### config.mk
export PLATFORM = asap7
export DESIGN_NAME = inject_merge
export DESIGN_NICKNAME = d
export VERILOG_FILES = /design/src/rtl/inject_merge.sv
export SDC_FILE = /design/constraint.sdc
export NUM_CORES = 1
export LEC_CHECK = 0
export BUFFER_PORTS_ARGS = -buffer_cell BUFx3_ASAP7_75t_R
export CAP_MARGIN = 15
export CORE_MARGIN = 1
export CORE_UTILIZATION = 60
export CORNER = BC
export CTS_CLUSTER_DIAMETER = 15
export DETAILED_ROUTE_END_ITERATION = 10
export PLACE_DENSITY = 0.84
export SLEW_MARGIN = 20
export SYNTH_ARGS = -nofsm -noshare
export SYNTH_HDL_FRONTEND = slang
export SYNTH_SLANG_ARGS = --single-unit
### constraint.sdc
# times in ps, capacitances in fF
create_clock -name clk -period 318 [get_ports clk]
set_input_delay 15.9 -clock clk [delete_from_list [all_inputs] [get_ports clk]]
set_output_delay 15.9 -clock clk [all_outputs]
set_load 1 [all_outputs]
### src/rtl/inject_merge.sv
`default_nettype none
// ============================================================================
// Module   : inject_merge
// Purpose  : Merges NCH valid/ready input channels into one output stream.
//            Two runtime modes: OR-combine (every valid channel merged into a
//            single beat) and round-robin pass-through (one channel per beat).
//            Output is held in a 2-entry registered FIFO so in_ready never
//            depends on out_ready.
// Ports    : clk, rst_n        - clock, asynchronous active-low reset
//            or_mode           - requested mode (1 = OR, 0 = round-robin)
//            in_valid/in_ready - per-channel handshake (bit k = channel k)
//            in_data           - channel k at [k*WIDTH +: WIDTH]
//            out_valid/out_ready/out_data/out_src - FIFO head beat
//            mode_q            - mode currently in force
//            beat_cnt          - saturating count of output transfers
// Revision : 1.0 - initial release
// ============================================================================
module inject_merge #(
  parameter int NCH   = 2,
  parameter int WIDTH = 8,
  parameter int CNT_W = 16
) (
  input  logic                 clk,
  input  logic                 rst_n,
  input  logic                 or_mode,
  input  logic [NCH-1:0]       in_valid,
  output logic [NCH-1:0]       in_ready,
  input  logic [NCH*WIDTH-1:0] in_data,
  output logic                 out_valid,
  input  logic                 out_ready,
  output logic [WIDTH-1:0]     out_data,
  output logic [NCH-1:0]       out_src,
  output logic                 mode_q,
  output logic [CNT_W-1:0]     beat_cnt
);

  localparam int PTR_W = (NCH > 1) ? $clog2(NCH) : 1;
  localparam logic [PTR_W-1:0] LAST_CH = PTR_W'(NCH - 1);

  // FIFO storage: head entry drives the outputs, tail is the second slot.
  logic [1:0]       count_q,     count_d;
  logic [WIDTH-1:0] head_data_q, head_data_d;
  logic [NCH-1:0]   head_src_q,  head_src_d;
  logic [WIDTH-1:0] tail_data_q, tail_data_d;
  logic [NCH-1:0]   tail_src_q,  tail_src_d;
  logic             mode_d;
  logic [PTR_W-1:0] ptr_q,       ptr_d;
  logic [CNT_W-1:0] beat_cnt_q,  beat_cnt_d;

  logic             space;
  logic             found;
  logic [PTR_W-1:0] grant_idx;
  logic [NCH-1:0]   grant_oh;
  logic [NCH-1:0]   accept;
  logic             push;
  logic             pop;
  logic [WIDTH-1:0] push_data;

  // Round-robin arbiter: lowest valid channel at or above ptr, otherwise the
  // lowest valid channel overall (the wrap-around). Descending loops leave
  // the lowest matching index as the final assignment.
  always_comb begin
    found     = 1'b0;
    grant_idx = '0;
    for (int k = NCH - 1; k >= 0; k--) begin
      if (in_valid[k] && (PTR_W'(k) >= ptr_q)) begin
        grant_idx = PTR_W'(k);
        found     = 1'b1;
      end
    end
    if (!found) begin
      for (int k = NCH - 1; k >= 0; k--) begin
        if (in_valid[k]) begin
          grant_idx = PTR_W'(k);
          found     = 1'b1;
        end
      end
    end
    grant_oh = found ? (NCH'(1) << grant_idx) : '0;
  end

  // Space comes from the registered count only; rst_n gating keeps in_ready
  // low for the whole reset window.
  assign space    = (count_q != 2'd2) & rst_n;
  assign in_ready = mode_q ? {NCH{space}} : (space ? grant_oh : '0);
  assign accept   = in_valid & in_ready;
  assign push     = |accept;
  assign pop      = (count_q != 2'd0) & out_ready;

  // The accepted mask is all valid channels in OR mode and the one-hot grant
  // in round-robin mode, so one OR-reduction serves both modes.
  always_comb begin
    push_data = '0;
    for (int k = 0; k < NCH; k++) begin
      if (accept[k]) begin
        push_data = push_data | in_data[k*WIDTH +: WIDTH];
      end
    end
  end

  always_comb begin
    count_d     = count_q;
    head_data_d = head_data_q;
    head_src_d  = head_src_q;
    tail_data_d = tail_data_q;
    tail_src_d  = tail_src_q;
    case (count_q)
      2'd0: begin
        if (push) begin
          head_data_d = push_data;
          head_src_d  = accept;
          count_d     = 2'd1;
        end
      end
      2'd1: begin
        if (push && pop) begin
          head_data_d = push_data;
          head_src_d  = accept;
        end else if (push) begin
          tail_data_d = push_data;
          tail_src_d  = accept;
          count_d     = 2'd2;
        end else if (pop) begin
          head_data_d = '0;
          head_src_d  = '0;
          count_d     = 2'd0;
        end
      end
      2'd2: begin
        // No push is possible while full.
        if (pop) begin
          head_data_d = tail_data_q;
          head_src_d  = tail_src_q;
          tail_data_d = '0;
          tail_src_d  = '0;
          count_d     = 2'd1;
        end
      end
      default: begin
        count_d = 2'd0;
      end
    endcase
  end

  // Mode only switches when nothing is buffered and nothing enters, so a
  // mode change can never split or reorder queued beats.
  assign mode_d = ((count_q == 2'd0) && !push) ? or_mode : mode_q;

  assign ptr_d = (!mode_q && push) ? ((grant_idx == LAST_CH) ? '0 : grant_idx + 1'b1)
                                   : ptr_q;

  assign beat_cnt_d = (pop && (beat_cnt_q != '1)) ? beat_cnt_q + 1'b1 : beat_cnt_q;

  always_ff @(posedge clk or negedge rst_n) begin
    if (!rst_n) begin
      count_q     <= 2'd0;
      head_data_q <= '0;
      head_src_q  <= '0;
      tail_data_q <= '0;
      tail_src_q  <= '0;
      mode_q      <= 1'b0;
      ptr_q       <= '0;
      beat_cnt_q  <= '0;
    end else begin
      count_q     <= count_d;
      head_data_q <= head_data_d;
      head_src_q  <= head_src_d;
      tail_data_q <= tail_data_d;
      tail_src_q  <= tail_src_d;
      mode_q      <= mode_d;
      ptr_q       <= ptr_d;
      beat_cnt_q  <= beat_cnt_d;
    end
  end

  assign out_valid = (count_q != 2'd0);
  assign out_data  = head_data_q;
  assign out_src   = head_src_q;
  assign beat_cnt  = beat_cnt_q;

endmodule
`default_nettype wire
==> results of run 1 <==
-- cell usage after synthesis (2+ instances only) --
| cell type | instances | share of area |
|---|---|---|
| XNOR2x1_ASAP7_75t_R | 4 | 0.021 |
| OA211x2_ASAP7_75t_R | 2 | 0.0071 |
| AND5x1_ASAP7_75t_R | 2 | 0.0071 |
| AO32x1_ASAP7_75t_R | 8 | 0.028 |
| OA21x2_ASAP7_75t_R | 24 | 0.075 |
| BUFx3_ASAP7_75t_R | 3 | 0.0080 |
| NOR2x1_ASAP7_75t_R | 3 | 0.0080 |
| NAND2x2_ASAP7_75t_R | 2 | 0.0089 |
| BUFx2_ASAP7_75t_R | 5 | 0.011 |
| NAND2x1_ASAP7_75t_R | 31 | 0.083 |
| INVx1_ASAP7_75t_R | 35 | 0.047 |
| AO21x1_ASAP7_75t_R | 6 | 0.016 |
| AND2x2_ASAP7_75t_R | 7 | 0.019 |
| AND3x1_ASAP7_75t_R | 3 | 0.0080 |
| DFFASRHQNx1_ASAP7_75t_R | 40 | 0.46 |
| OR2x2_ASAP7_75t_R | 3 | 0.0080 |
| OR4x1_ASAP7_75t_R | 3 | 0.0093 |
| OR3x1_ASAP7_75t_R | 7 | 0.019 |
| OR5x1_ASAP7_75t_R | 5 | 0.018 |
| OAI21x1_ASAP7_75t_R | 2 | 0.0071 |
| XNOR2x2_ASAP7_75t_R | 6 | 0.029 |
| AOI22x1_ASAP7_75t_R | 9 | 0.040 |
-- cells by family (layout without fill, tap and decap cells) --
family                     after synthesis  after routing
other                                    1             40
buffers and inverters                   45            102
adders and majority gates                1              1
DFF                                     40             40
and+or+nand+nor                         70             70
AOI/OAI and AO/OA                       58             58
xor gates and xnor gates                10             10
-- timing repair --
action / CTS / global route
hold endpoints to repair: 4 / 0
hold buffers: 7 / 0
setup endpoints to repair: 0 / 0
setup buffers: 0 / 0
-- power breakdown --
part / switching (mW) / internal (mW)
clock: 0.0659 / 0.0465
combinational: 0.140 / 0.178
sequential: 0.0618 / 0.270
-- metrics by stage --
| step | worst slack, ps | instance area [um2] | hold WS (ps) |
|---|---|---|---|
| 4_1_cts | 70.3 | 41.1 | 0.0136 |
| 6_report | 69.2 | 41.1 | 0.562 |
| 5_1_grt | 62.3 | 41.1 | 0.128 |
| 3_3_place_gp | 88.9 | 39.8 | 18.3 |
| 2_1_floorplan | 122 | 34.6 | -1.00 |
| 3_5_place_dp | 85.9 | 39.8 | 18.4 |
-- metal layers --
layer / vias to the layer above / wire (um)
M7: - / 0
M6: 0 / 0
M5: 0 / 34
M4: 36 / 65
M3: 164 / 294
M2: 1311 / 220
M1: 910 / -
-- worst max-delay path, delay by kind of cell (launching register included) --
kind / cells / cell delay (ps)
buffers and inverters: 2 / 38
flip-flops: 1 / 76
AO/OA/AOI/OAI: 1 / 44
AND/OR/NAND/NOR: 1 / 32
-- final timing paths --
kind                          startpoint             to  slack [ps]  cells after the start
min                          in_data[13]    out_data[5]         0.6                      4
min reg2reg                tail_src_q[1]  tail_src_q[1]          38                      1
max reg2reg                   count_q[1]     out_src[0]          83                      5
max in group asynchronous          rst_n     count_q[0]         270                      4
min in group asynchronous          rst_n         mode_q           7                      4
max                           count_q[1]    in_ready[0]          69                      4
-- flip-flops by register name, summed over array words and instances (netlist names) --
name	flops
count_q	2
beat_cnt	16
tail_src_q	2
out_data	8
out_src	2
ptr_q	1
tail_data_q	8
mode_q	1
-- final cells by class --
class,count,area share
inverters,35,0.0373
well taps,54,0.0383
flip-flops and latches,40,0.369
repair buffers,59,0.123
tie cells,40,0.0426
clock buffers,6,0.0146
clock inverters,2,0.00390
multi-input cells,139,0.371
==> reports/qor.yml, run 1 <==
status:
  outcome: "completed"
placed_design:
  placed_cells: 360
  globalplace.congestion: 0.579
  hpwl_um: 457
  numPortBuffers: 51
worst_setup_path:
  cp_data_required_time_ps: 302
  timing.setup.critical_path_class: "reg2out"
  setup.worst_path.end_class: "output pin"
  critPathMaxFanout: 15
  crit_arrival_ps: 233
  setup.worst_path.start_class: "flip-flop"
  slowest_stage: "DFFASRHQNx1_ASAP7_75t_R"
  crit_path_cell_trace: "INVx1 > NAND2x1 > OA211x2 > BUFx3"
  critical-path-max-stage-delay_ps: 76
timing:
  worst_clock_skew_ps: 4.16
  timing_hold_violations_final: 0
  slew_headroom: 0.738
  report.final.slew_viol_count: 0
  setup_viol_count_final: 0
  fmaxAchievable_mhz: 4020
  timing_worst_slew_pin_value_ps: 83.9
  setup_total_negative_slack_ps: 0
  rsz0062_at_grt: "false"
  final.min_clock_period_ps: 249
  post-route-period-util: 0.782
layout:
  layout.cells.non_filler: 375
  final_util: 0.767
  leading_cell_types_in_the_layout_fill_and_taps_excluded: "BUFx3_ASAP7_75t_R (52), DFFASRHQNx1_ASAP7_75t_R (40), TIEHIx1_ASAP7_75t_R (40)"
  flow.area_growth_from_synthesis_pct: 25.0
  fin_nets: 342
  layout_commonest_cell: "BUFx3_ASAP7_75t_R"
  drive_gt1_frac: 0.364
  diodes: 0
  fillCellCount: 287
  sequential_cell_area_um2: 15.2
  multi_input_area_um2: 15.2
floorplanning:
  io_pins: 52
  floorplan.initialDensity: 0.614
  die_area_um2: 88.4
  die_span_x_um: 9.40
  standard_cell_core_area_um2: 53.5
  die_h_um: 9.40
  rows: 27
drt:
  vias_per_cell: 6.46
  detail_route.drc_violations: 0
  drt_first_pass_iters: 4
  detailedRoute.firstIterationViolations: 43
  via_count: 2421
  postRouteWirelength_um: 615
  post_detailed_route_count_of_antenna_violating_nets: 0
  drt-wirelength-per-cell_um: 1.64
synthesis:
  synth_ff_type: "DFFASRHQNx1_ASAP7_75t_R"
  synth_compound_area_frac: 0.206
  yosysUniqueCellTypes: 37
  ys_async_sr_fraction: 1.00
  synth_seq_area_share: 0.461
  synth_adder_area_share: 0.00399
  synth.yosys.warnings: 1
  synth_xor_area_frac: 0.0506
  syn_area_um2: 32.9
  synthSimpleGateAreaFrac: 0.203
  avgSynthCellArea_um2: 0.146
  yosys_register_bits: 40
  synth_comb_area_leader: "compound AO/OA/AOI/OAI gates"
  syn_inst: 225
pwr:
  p_total_mw: 0.763
  peak_vdd_ir_uv: 3670
  power_density_nw_per_um2: 18600
  cellLeakagePower_nw: 21.0
grt:
  use_m4: 0.0321
  wire_length_of_the_first_global_routing_pass_um: 999
  grt_pass1_vias: 2197
  grt_remaining_overflow: 0
  gr-usage-m3: 0.169
  grt_max_degree: 39
  track_usage: 0.0884
  grt_most_used_layer: "M2"
  m2_usage: 0.199
clock_network:
  cts_resized: 0
  cts.clk_slew.worst_paths_ps: 28
  numClockSinks: 40
  clk_path_buf_depth: 2
  cts_max_level: 2
  insertion_delay_ps: 40
  tritoncts_clock_tree: "built"
  number_of_buffers_added_by_the_clock_tree_synthesis_step: 5
  clock_root_cell: "BUFx2_ASAP7_75t_R"
run:
  cap_viol_max_count: 0
min_path:
  min-delay-path-class: "in2reg"
No activity file was read; power rests on OpenSTA's default activity.
==> inputs of run 2 (changes only) <==
- ABC_AREA: default -> 1
- CORE_UTILIZATION: 60 -> 52
- PLACE_DENSITY: 0.84 -> 0.76
- clock period: 318 -> 220 ps (I/O delays scaled with it)
==> run 2 against run 1 <==
  * Utilization down 7.9 points
  * Clock skew down 0.18 ps
  * Wire length up 19%
  * Sequential share of layout area down 7.9 points
  * First-iteration DRC count up 44%
  * Setup slack worse by 62 ps
  * Synthesized cell count up 39%
  * Die area up 34%
  * Sequential power up 57%
  * Cell area up 27%
  * Clock-buffer cell count up 1
==> reports/qor.yml, run 2 <==
drt:
  detail_route.drc_violations: 0  # unchanged
  drt_first_pass_iters: 3  # -1
  drt-wirelength-per-cell_um: 1.45  # -12%
  postRouteWirelength_um: 733  # +19%
  vias_per_cell: 5.83  # -9.7%
  routedLengthm2_um: 267  # +21%
  route.m4.wl_um: 58  # -11%
  post_detailed_route_count_of_antenna_violating_nets: 0  # unchanged
  detailedRoute.firstIterationViolations: 62  # +44%
  via_count: 2950  # +22%
  m3_wirelength_um: 390  # +33%
synthesis:
  yosys_register_bits: 40  # unchanged
  yosysTopAreaCellShare: 0.371  # -0.0908
  synth.top_cells.by_count: "INVx1_ASAP7_75t_R (67), DFFASRHQNx1_ASAP7_75t_R (40), AOI21x1_ASAP7_75t_R (38)"
  synth_seq_area_share: 0.371  # -0.0908
  syn_area_um2: 40.9  # +24%
  ys_async_sr_fraction: 1.00  # unchanged
  yosysMostFrequentCell: "INVx1_ASAP7_75t_R"
  synth_area_leaders: "DFFASRHQNx1_ASAP7_75t_R (37%), AOI21x1_ASAP7_75t_R (11%), OAI21x1_ASAP7_75t_R (8.6%)"
  syn_inst: 312  # +39%
  synth_ff_type: "DFFASRHQNx1_ASAP7_75t_R"
  synth_top_cell_by_area: "DFFASRHQNx1_ASAP7_75t_R"
  yosysUniqueCellTypes: 26  # -30%
  synth.yosys.warnings: 1  # unchanged
  avgSynthCellArea_um2: 0.131  # -10%
timing:
  post-route-period-util: 0.969
  timing_hold_violations_final: 0  # unchanged
  setup_ws_ps: 6.83  # -62.3 ps
  setup_viol_count_final: 0  # unchanged
  final.min_clock_period_ps: 213
  timing_worst_slew_pin_value_ps: 89.3  # +5.42 ps
  worst_clock_skew_ps: 3.98  # -0.177 ps
  report.final.slew_viol_count: 0  # unchanged
  fmaxAchievable_mhz: 4690
  rsz0062_at_grt: "false"
  slew_headroom: 0.721  # -0.0169
status:
  outcome: "completed"
layout:
  layout.cells.non_filler: 506  # +35%
  flow.area_growth_from_synthesis_pct: 27.8
  diodes: 0  # unchanged
  largest_reg_flops: 16  # unchanged
  drive_gt1_frac: 0.301  # -0.0636
  fin_nets: 463  # +35%
  leading_cell_types_in_the_layout_fill_and_taps_excluded: "BUFx3_ASAP7_75t_R (68), INVx1_ASAP7_75t_R (66), DFFASRHQNx1_ASAP7_75t_R (40), TIEHIx1_ASAP7_75t_R (40), AOI21x1_ASAP7_75t_R (38)"
  fillCellCount: 417  # +45%
  final_util: 0.688  # -0.0795
  layout_commonest_cell: "BUFx3_ASAP7_75t_R"
grt:
  grt_pass1_vias: 2824  # +29%
  grt_remaining_overflow: 0  # unchanged
  grt_max_degree: 35  # -10%
  track_usage: 0.0796  # -0.00876
  wire_length_of_the_first_global_routing_pass_mm: 1.27  # +27%
floorplanning:
  floorplan.initialDensity: 0.538  # -0.0759
  die_span_x_um: 10.9  # +16%
  io_pins: 52  # unchanged
  rows: 32  # +19%
  standard_cell_core_area_um2: 76.0  # +42%
  die_h_um: 10.9  # +16%
  die_area_um2: 118  # +34%
worst_setup_path:
  critPathMaxFanout: 15  # unchanged
  regToRegSetupSlack_ps: 7  # -76 ps
  cp_data_required_time_ps: 247  # -55 ps
  setup.worst_path.end_class: "flip-flop"
  crit_arrival_ps: 240  # +7 ps
  setup.worst_path.start_class: "flip-flop"
  timing.setup.critical_path_class: "reg2reg"
placed_design:
  numPortBuffers: 51  # unchanged
  globalplace.congestion: 0.505  # -13%
  preCtsSetupSlack_ps: 8.59  # -77.3 ps
  placed_cells: 471  # +31%
  hpwl_um: 584  # +28%
clock_network:
  cts_max_level: 2  # unchanged
  clock_root_cell: "BUFx2_ASAP7_75t_R"
  tritoncts_clock_tree: "built"
  insertion_delay_ps: 41  # about the same
  clk_path_buf_depth: 2  # unchanged
  cts.clk_slew.worst_paths_ps: 28  # about the same
  number_of_buffers_added_by_the_clock_tree_synthesis_step: 5  # unchanged
  numClockSinks: 40  # unchanged
pwr:
  cellLeakagePower_nw: 26.6  # +26%
  peak_vdd_ir_uv: 7170  # +95%
  power_density_nw_per_um2: 31700  # +71%
min_path:
  min-delay-path-class: "in2reg"
run:
  cap_viol_max_count: 0  # unchanged
-- run 2: cell count changes in the layout (fill, tap and decap cells not counted), sizes merged, moves of 12 or more --
cell   before  now
INV        37   71
AND3        3   15
BUF        65  102
XOR2        0   12
OAI21       2   30
OA21       24    1
AOI21       1   38
NOR2        3   19
-- run 2: stage by stage --
stage / setup TNS, ps / hold slack, ps / cell area, um2 / total power, mW
2_1_floorplan: -1.29 / -5.90 / 42.7 / 1.26
3_3_place_gp: 0 / 15.7 / 49.5 / 1.48
3_5_place_dp: 0 / 15.7 / 49.5 / 1.49
4_1_cts: 0 / 0.725 / 52.1 / 1.67
5_1_grt: 0 / 0.0501 / 52.3 / 1.73
6_report: 0 / 0.888 / 52.3 / 1.66
-- run 2: path summary, 6_finish.rpt --
check,start,endpoint,cells after the start
max,count_q[0],tail_data_q[2],9
min,or_mode,mode_q,4
max reg2reg,count_q[0],tail_data_q[2],9
min reg2reg,beat_cnt[14],beat_cnt[14],1
max in group asynchronous,rst_n,beat_cnt[3],4
min in group asynchronous,rst_n,count_q[0],4
-- run 2: layout make-up --
class | count | area [um2] | area share
Multi-Input combinational cell | 189 | 21.5 | 0.411
Tie cell | 40 | 1.75 | 0.0335
Inverter | 70 | 3.18 | 0.0608
Clock buffer | 7 | 0.714 | 0.0137
Timing Repair Buffer | 95 | 8.06 | 0.154
Clock inverter | 1 | 0.0729 | 0.00139
Tap cell | 64 | 1.87 | 0.0357
Sequential cell | 40 | 15.2 | 0.290
-- run 2: logic make-up (layout without fill, tap and decap cells) --
family	count (synthesis)	count (layout)	synth area share
adder cells (fa/ha/maj)	1	1	0.00321
AO/OA/AOI/OAI	83	83	0.242
buffers and inverters	82	173	0.103
AND/OR/NAND/NOR	92	92	0.229
other	1	40	0.00107
flip-flops	40	40	0.371
XOR/XNOR	13	13	0.0510
-- run 2: layer usage --
metal,vias up,share of wire,GRT usage
M4,23,0.079,0.0257
M1,1195,-,-
M5,0,0.022,0.0174
M3,149,0.53,0.170
M2,1583,0.36,0.172
M7,-,0,0
M6,0,0,0
-- run 2: critical path: stages (launching register included) --
cell and delay [ps]:
DFFASRHQNx1_ASAP7_75t_R 56, BUFx6f_ASAP7_75t_R 24, AOI21x1_ASAP7_75t_R 11, OAI21x1_ASAP7_75t_R 10, NOR2x1_ASAP7_75t_R 20, OAI21x1_ASAP7_75t_R 17
AOI21x1_ASAP7_75t_R 11, BUFx3_ASAP7_75t_R 26, NAND3x1_ASAP7_75t_R 11, NAND2x1_ASAP7_75t_R 9
-- run 2: repair_timing --
action	in CTS	in global routing
setup endpoints to repair	0	20
setup buffers	0	2
resized for setup	0	0
hold buffers	25	0
hold endpoints to repair	28	0
-- run 2: power by group --
part           internal (mW)  switching, mW  leakage, nW  total, mW
Sequential             0.432         0.0901         4.57      0.522
Combinational          0.427          0.541         21.4      0.968
Clock                 0.0743         0.0948        0.571      0.169
Total                  0.934          0.726         26.6       1.66
==> inputs of run 3 (changes only) <==
- ABC_AREA: 1 -> default
- CORE_UTILIZATION: 52 -> 50
- PLACE_DENSITY: 0.76 -> 0.75
==> run 3 against run 2 <==
  * Cell area shrank 17%
  * First-iteration DRC count down 48%
  * Setup slack gained 1.7 ps
  * Via count shrank 14%
  * Hold slack better by 0.75 ps
==> reports/qor.yml, run 3 (synthesized netlist as in run 1, its figures left out) <==
timing:
  report.final.slew_viol_count: 0  # unchanged
  fin_hold_ws_ps: 1.64  # +0.751 ps
  slew_headroom: 0.749  # +0.0279
  setup_viol_count_final: 0  # unchanged
  rsz0062_at_grt: "false"
  setup_ws_ps: 8.53  # +1.70 ps
  post-route-period-util: 0.961  # -0.00771
  timing_worst_slew_pin_value_ps: 80.4  # -8.93 ps
  timing_hold_violations_final: 0  # unchanged
  worst_clock_skew_ps: 3.74  # -0.241 ps
  setup_total_negative_slack_ps: 0  # unchanged
  final.min_clock_period_ps: 211  # -1.70 ps
  fmaxAchievable_mhz: 4730  # +0.80%
layout:
  layout.cells.non_filler: 407  # -20%
  final_util: 0.689  # +0.00127
  fillCellCount: 347  # -17%
  fin_nets: 370  # -20%
  diodes: 0  # unchanged
  flow.area_growth_from_synthesis_pct: 32.1
  leading_cell_types_in_the_layout_fill_and_taps_excluded: "BUFx3_ASAP7_75t_R (59), DFFASRHQNx1_ASAP7_75t_R (40), TIEHIx1_ASAP7_75t_R (40)"
  drive_gt1_frac: 0.415  # +0.115
  layout_commonest_cell: "BUFx3_ASAP7_75t_R"
  largest_reg_flops: 16  # unchanged
worst_setup_path:
  timing.setup.critical_path_class: "reg2out"
  crit_arrival_ps: 200  # -40 ps
  setup.worst_path.end_class: "output pin"
  cp_data_required_time_ps: 209  # -38 ps
  setup.worst_path.start_class: "flip-flop"
  critPathMaxFanout: 14  # -1
floorplanning:
  floorplan.initialDensity: 0.522  # -0.0163
  die_span_x_um: 10.1  # -7.0%
  io_pins: 52  # unchanged
  die_h_um: 10.1  # -7.0%
  die_area_um2: 102  # -14%
  rows: 29  # -9.4%
  standard_cell_core_area_um2: 63.0  # -17%
placed_design:
  placed_cells: 371  # -21%
  globalplace.congestion: 0.548  # +8.5%
  numPortBuffers: 51  # unchanged
  preCtsSetupSlack_ps: 21.0  # +12.4 ps
  hpwl_um: 462  # -21%
drt:
  postRouteWirelength_um: 665  # -9.3%
  drt_first_pass_iters: 3  # unchanged
  routedLengthm2_um: 229  # -14%
  detail_route.drc_violations: 0  # unchanged
  vias_per_cell: 6.26  # +7.3%
  post_detailed_route_count_of_antenna_violating_nets: 0  # unchanged
  route.m4.wl_um: 69  # +19%
  via_count: 2546  # -14%
  detailedRoute.firstIterationViolations: 32  # -48%
  m3_wirelength_um: 336  # -14%
  drt-wirelength-per-cell_um: 1.63  # +13%
clock_network:
  number_of_buffers_added_by_the_clock_tree_synthesis_step: 5  # unchanged
  tritoncts_clock_tree: "built"
  insertion_delay_ps: 40  # about the same
  cts_max_level: 2  # unchanged
  clock_root_cell: "BUFx2_ASAP7_75t_R"
  cts.clk_slew.worst_paths_ps: 28  # about the same
  numClockSinks: 40  # unchanged
  clk_path_buf_depth: 2  # unchanged
pwr:
  cellLeakagePower_nw: 23.0  # -13%
  seq_power_share: 0.421  # +0.106
  cellInternalPower_mw: 0.731  # -22%
  peak_vdd_ir_uv: 6500  # -9.3%
  power_density_nw_per_um2: 25900  # -18%
  power_frac_comb: 0.435  # -0.148
  swShare: 0.350  # -0.0878
  power.switching_mw: 0.393  # -46%
  clock_power_share: 0.144  # +0.042
run:
  cap_viol_max_count: 0  # unchanged
grt:
  grt_remaining_overflow: 0  # unchanged
  grt_max_degree: 33  # -5.7%
  track_usage: 0.0834  # +0.00377
  grt_pass1_vias: 2464  # -13%
  wire_length_of_the_first_global_routing_pass_mm: 1.09  # -14%
min_path:
  min-delay-path-class: "in2reg"
status:
  outcome: "completed"
-- run 3: cell types whose count changed in the layout (fill, tap and decap cells not counted), moves of 15 or more --
cell                 delta
INVx1_ASAP7_75t_R      -31
OAI21x1_ASAP7_75t_R    -28
OA21x2_ASAP7_75t_R     +23
NOR2x1_ASAP7_75t_R     -15
AOI21x1_ASAP7_75t_R    -37
-- run 3: per-layer routing --
layer,global-route usage,up-vias,share of wire
M4,0.0320,32,0.10
M2,0.170,1385,0.34
M5,0.0304,0,0.045
M1,-,964,-
M6,0,0,0
M7,0,-,0
M3,0.175,165,0.51
-- run 3: cell type report --
class                      count  area (um2)  area share
tie                           40        1.75      0.0403
clock inverter                 2       0.160     0.00369
tap                           58        1.69      0.0390
inverter                      35        1.53      0.0353
multi-input combinational    139        15.2       0.351
timing repair buffer          87        7.28       0.168
clock buffer                   6       0.598      0.0138
sequential                    40        15.2       0.349
-- run 3: timing repair --
| item | 4_1_cts | 5_1_grt |
|---|---|---|
| resized for setup | 0 | 1 |
| hold endpoints to repair | 28 | 1 |
| hold buffers | 26 | 1 |
| setup endpoints to repair | 1 | 1 |
| setup buffers | 1 | 0 |
-- run 3: power groups by stage --
stage                     combinational (mW)  sequential, mW  clock [mW]
final                                  0.489           0.473       0.162
after global placement                 0.465           0.480           0
after detailed placement               0.468           0.480           0
after global routing                   0.510           0.479       0.172
after floorplan                        0.338           0.470           0
after CTS                              0.489           0.472       0.165
-- run 3: worst max-delay path, stage by stage, from the launching register on --
cell and delay, ps:
DFFASRHQNx1_ASAP7_75t_R 49, BUFx6f_ASAP7_75t_R 20, INVx1_ASAP7_75t_R 13, NAND2x1_ASAP7_75t_R 9, BUFx3_ASAP7_75t_R 23, OA211x2_ASAP7_75t_R 30, BUFx3_ASAP7_75t_R 13
-- run 3: final timing paths --
check / start / end / slack [ps] / depth (start not counted)
max: count_q[1] / in_ready[0] / 9 / 6
min: in_data[2] / out_data[2] / 2 / 4
max reg2reg: beat_cnt[6] / beat_cnt[2] / 17 / 5
min reg2reg: out_src[1] / out_src[1] / 38 / 1
max in group asynchronous: rst_n / out_data[5] / 178 / 4
min in group asynchronous: rst_n / beat_cnt[2] / 7 / 4
-- run 3: through the flow --
step / area [um2] / total power [mW]
floorplan: 34.6 / 0.808
global placement: 40.5 / 0.945
detailed placement: 40.5 / 0.948
CTS: 43.3 / 1.13
global route: 43.4 / 1.16
finish: 43.4 / 1.12
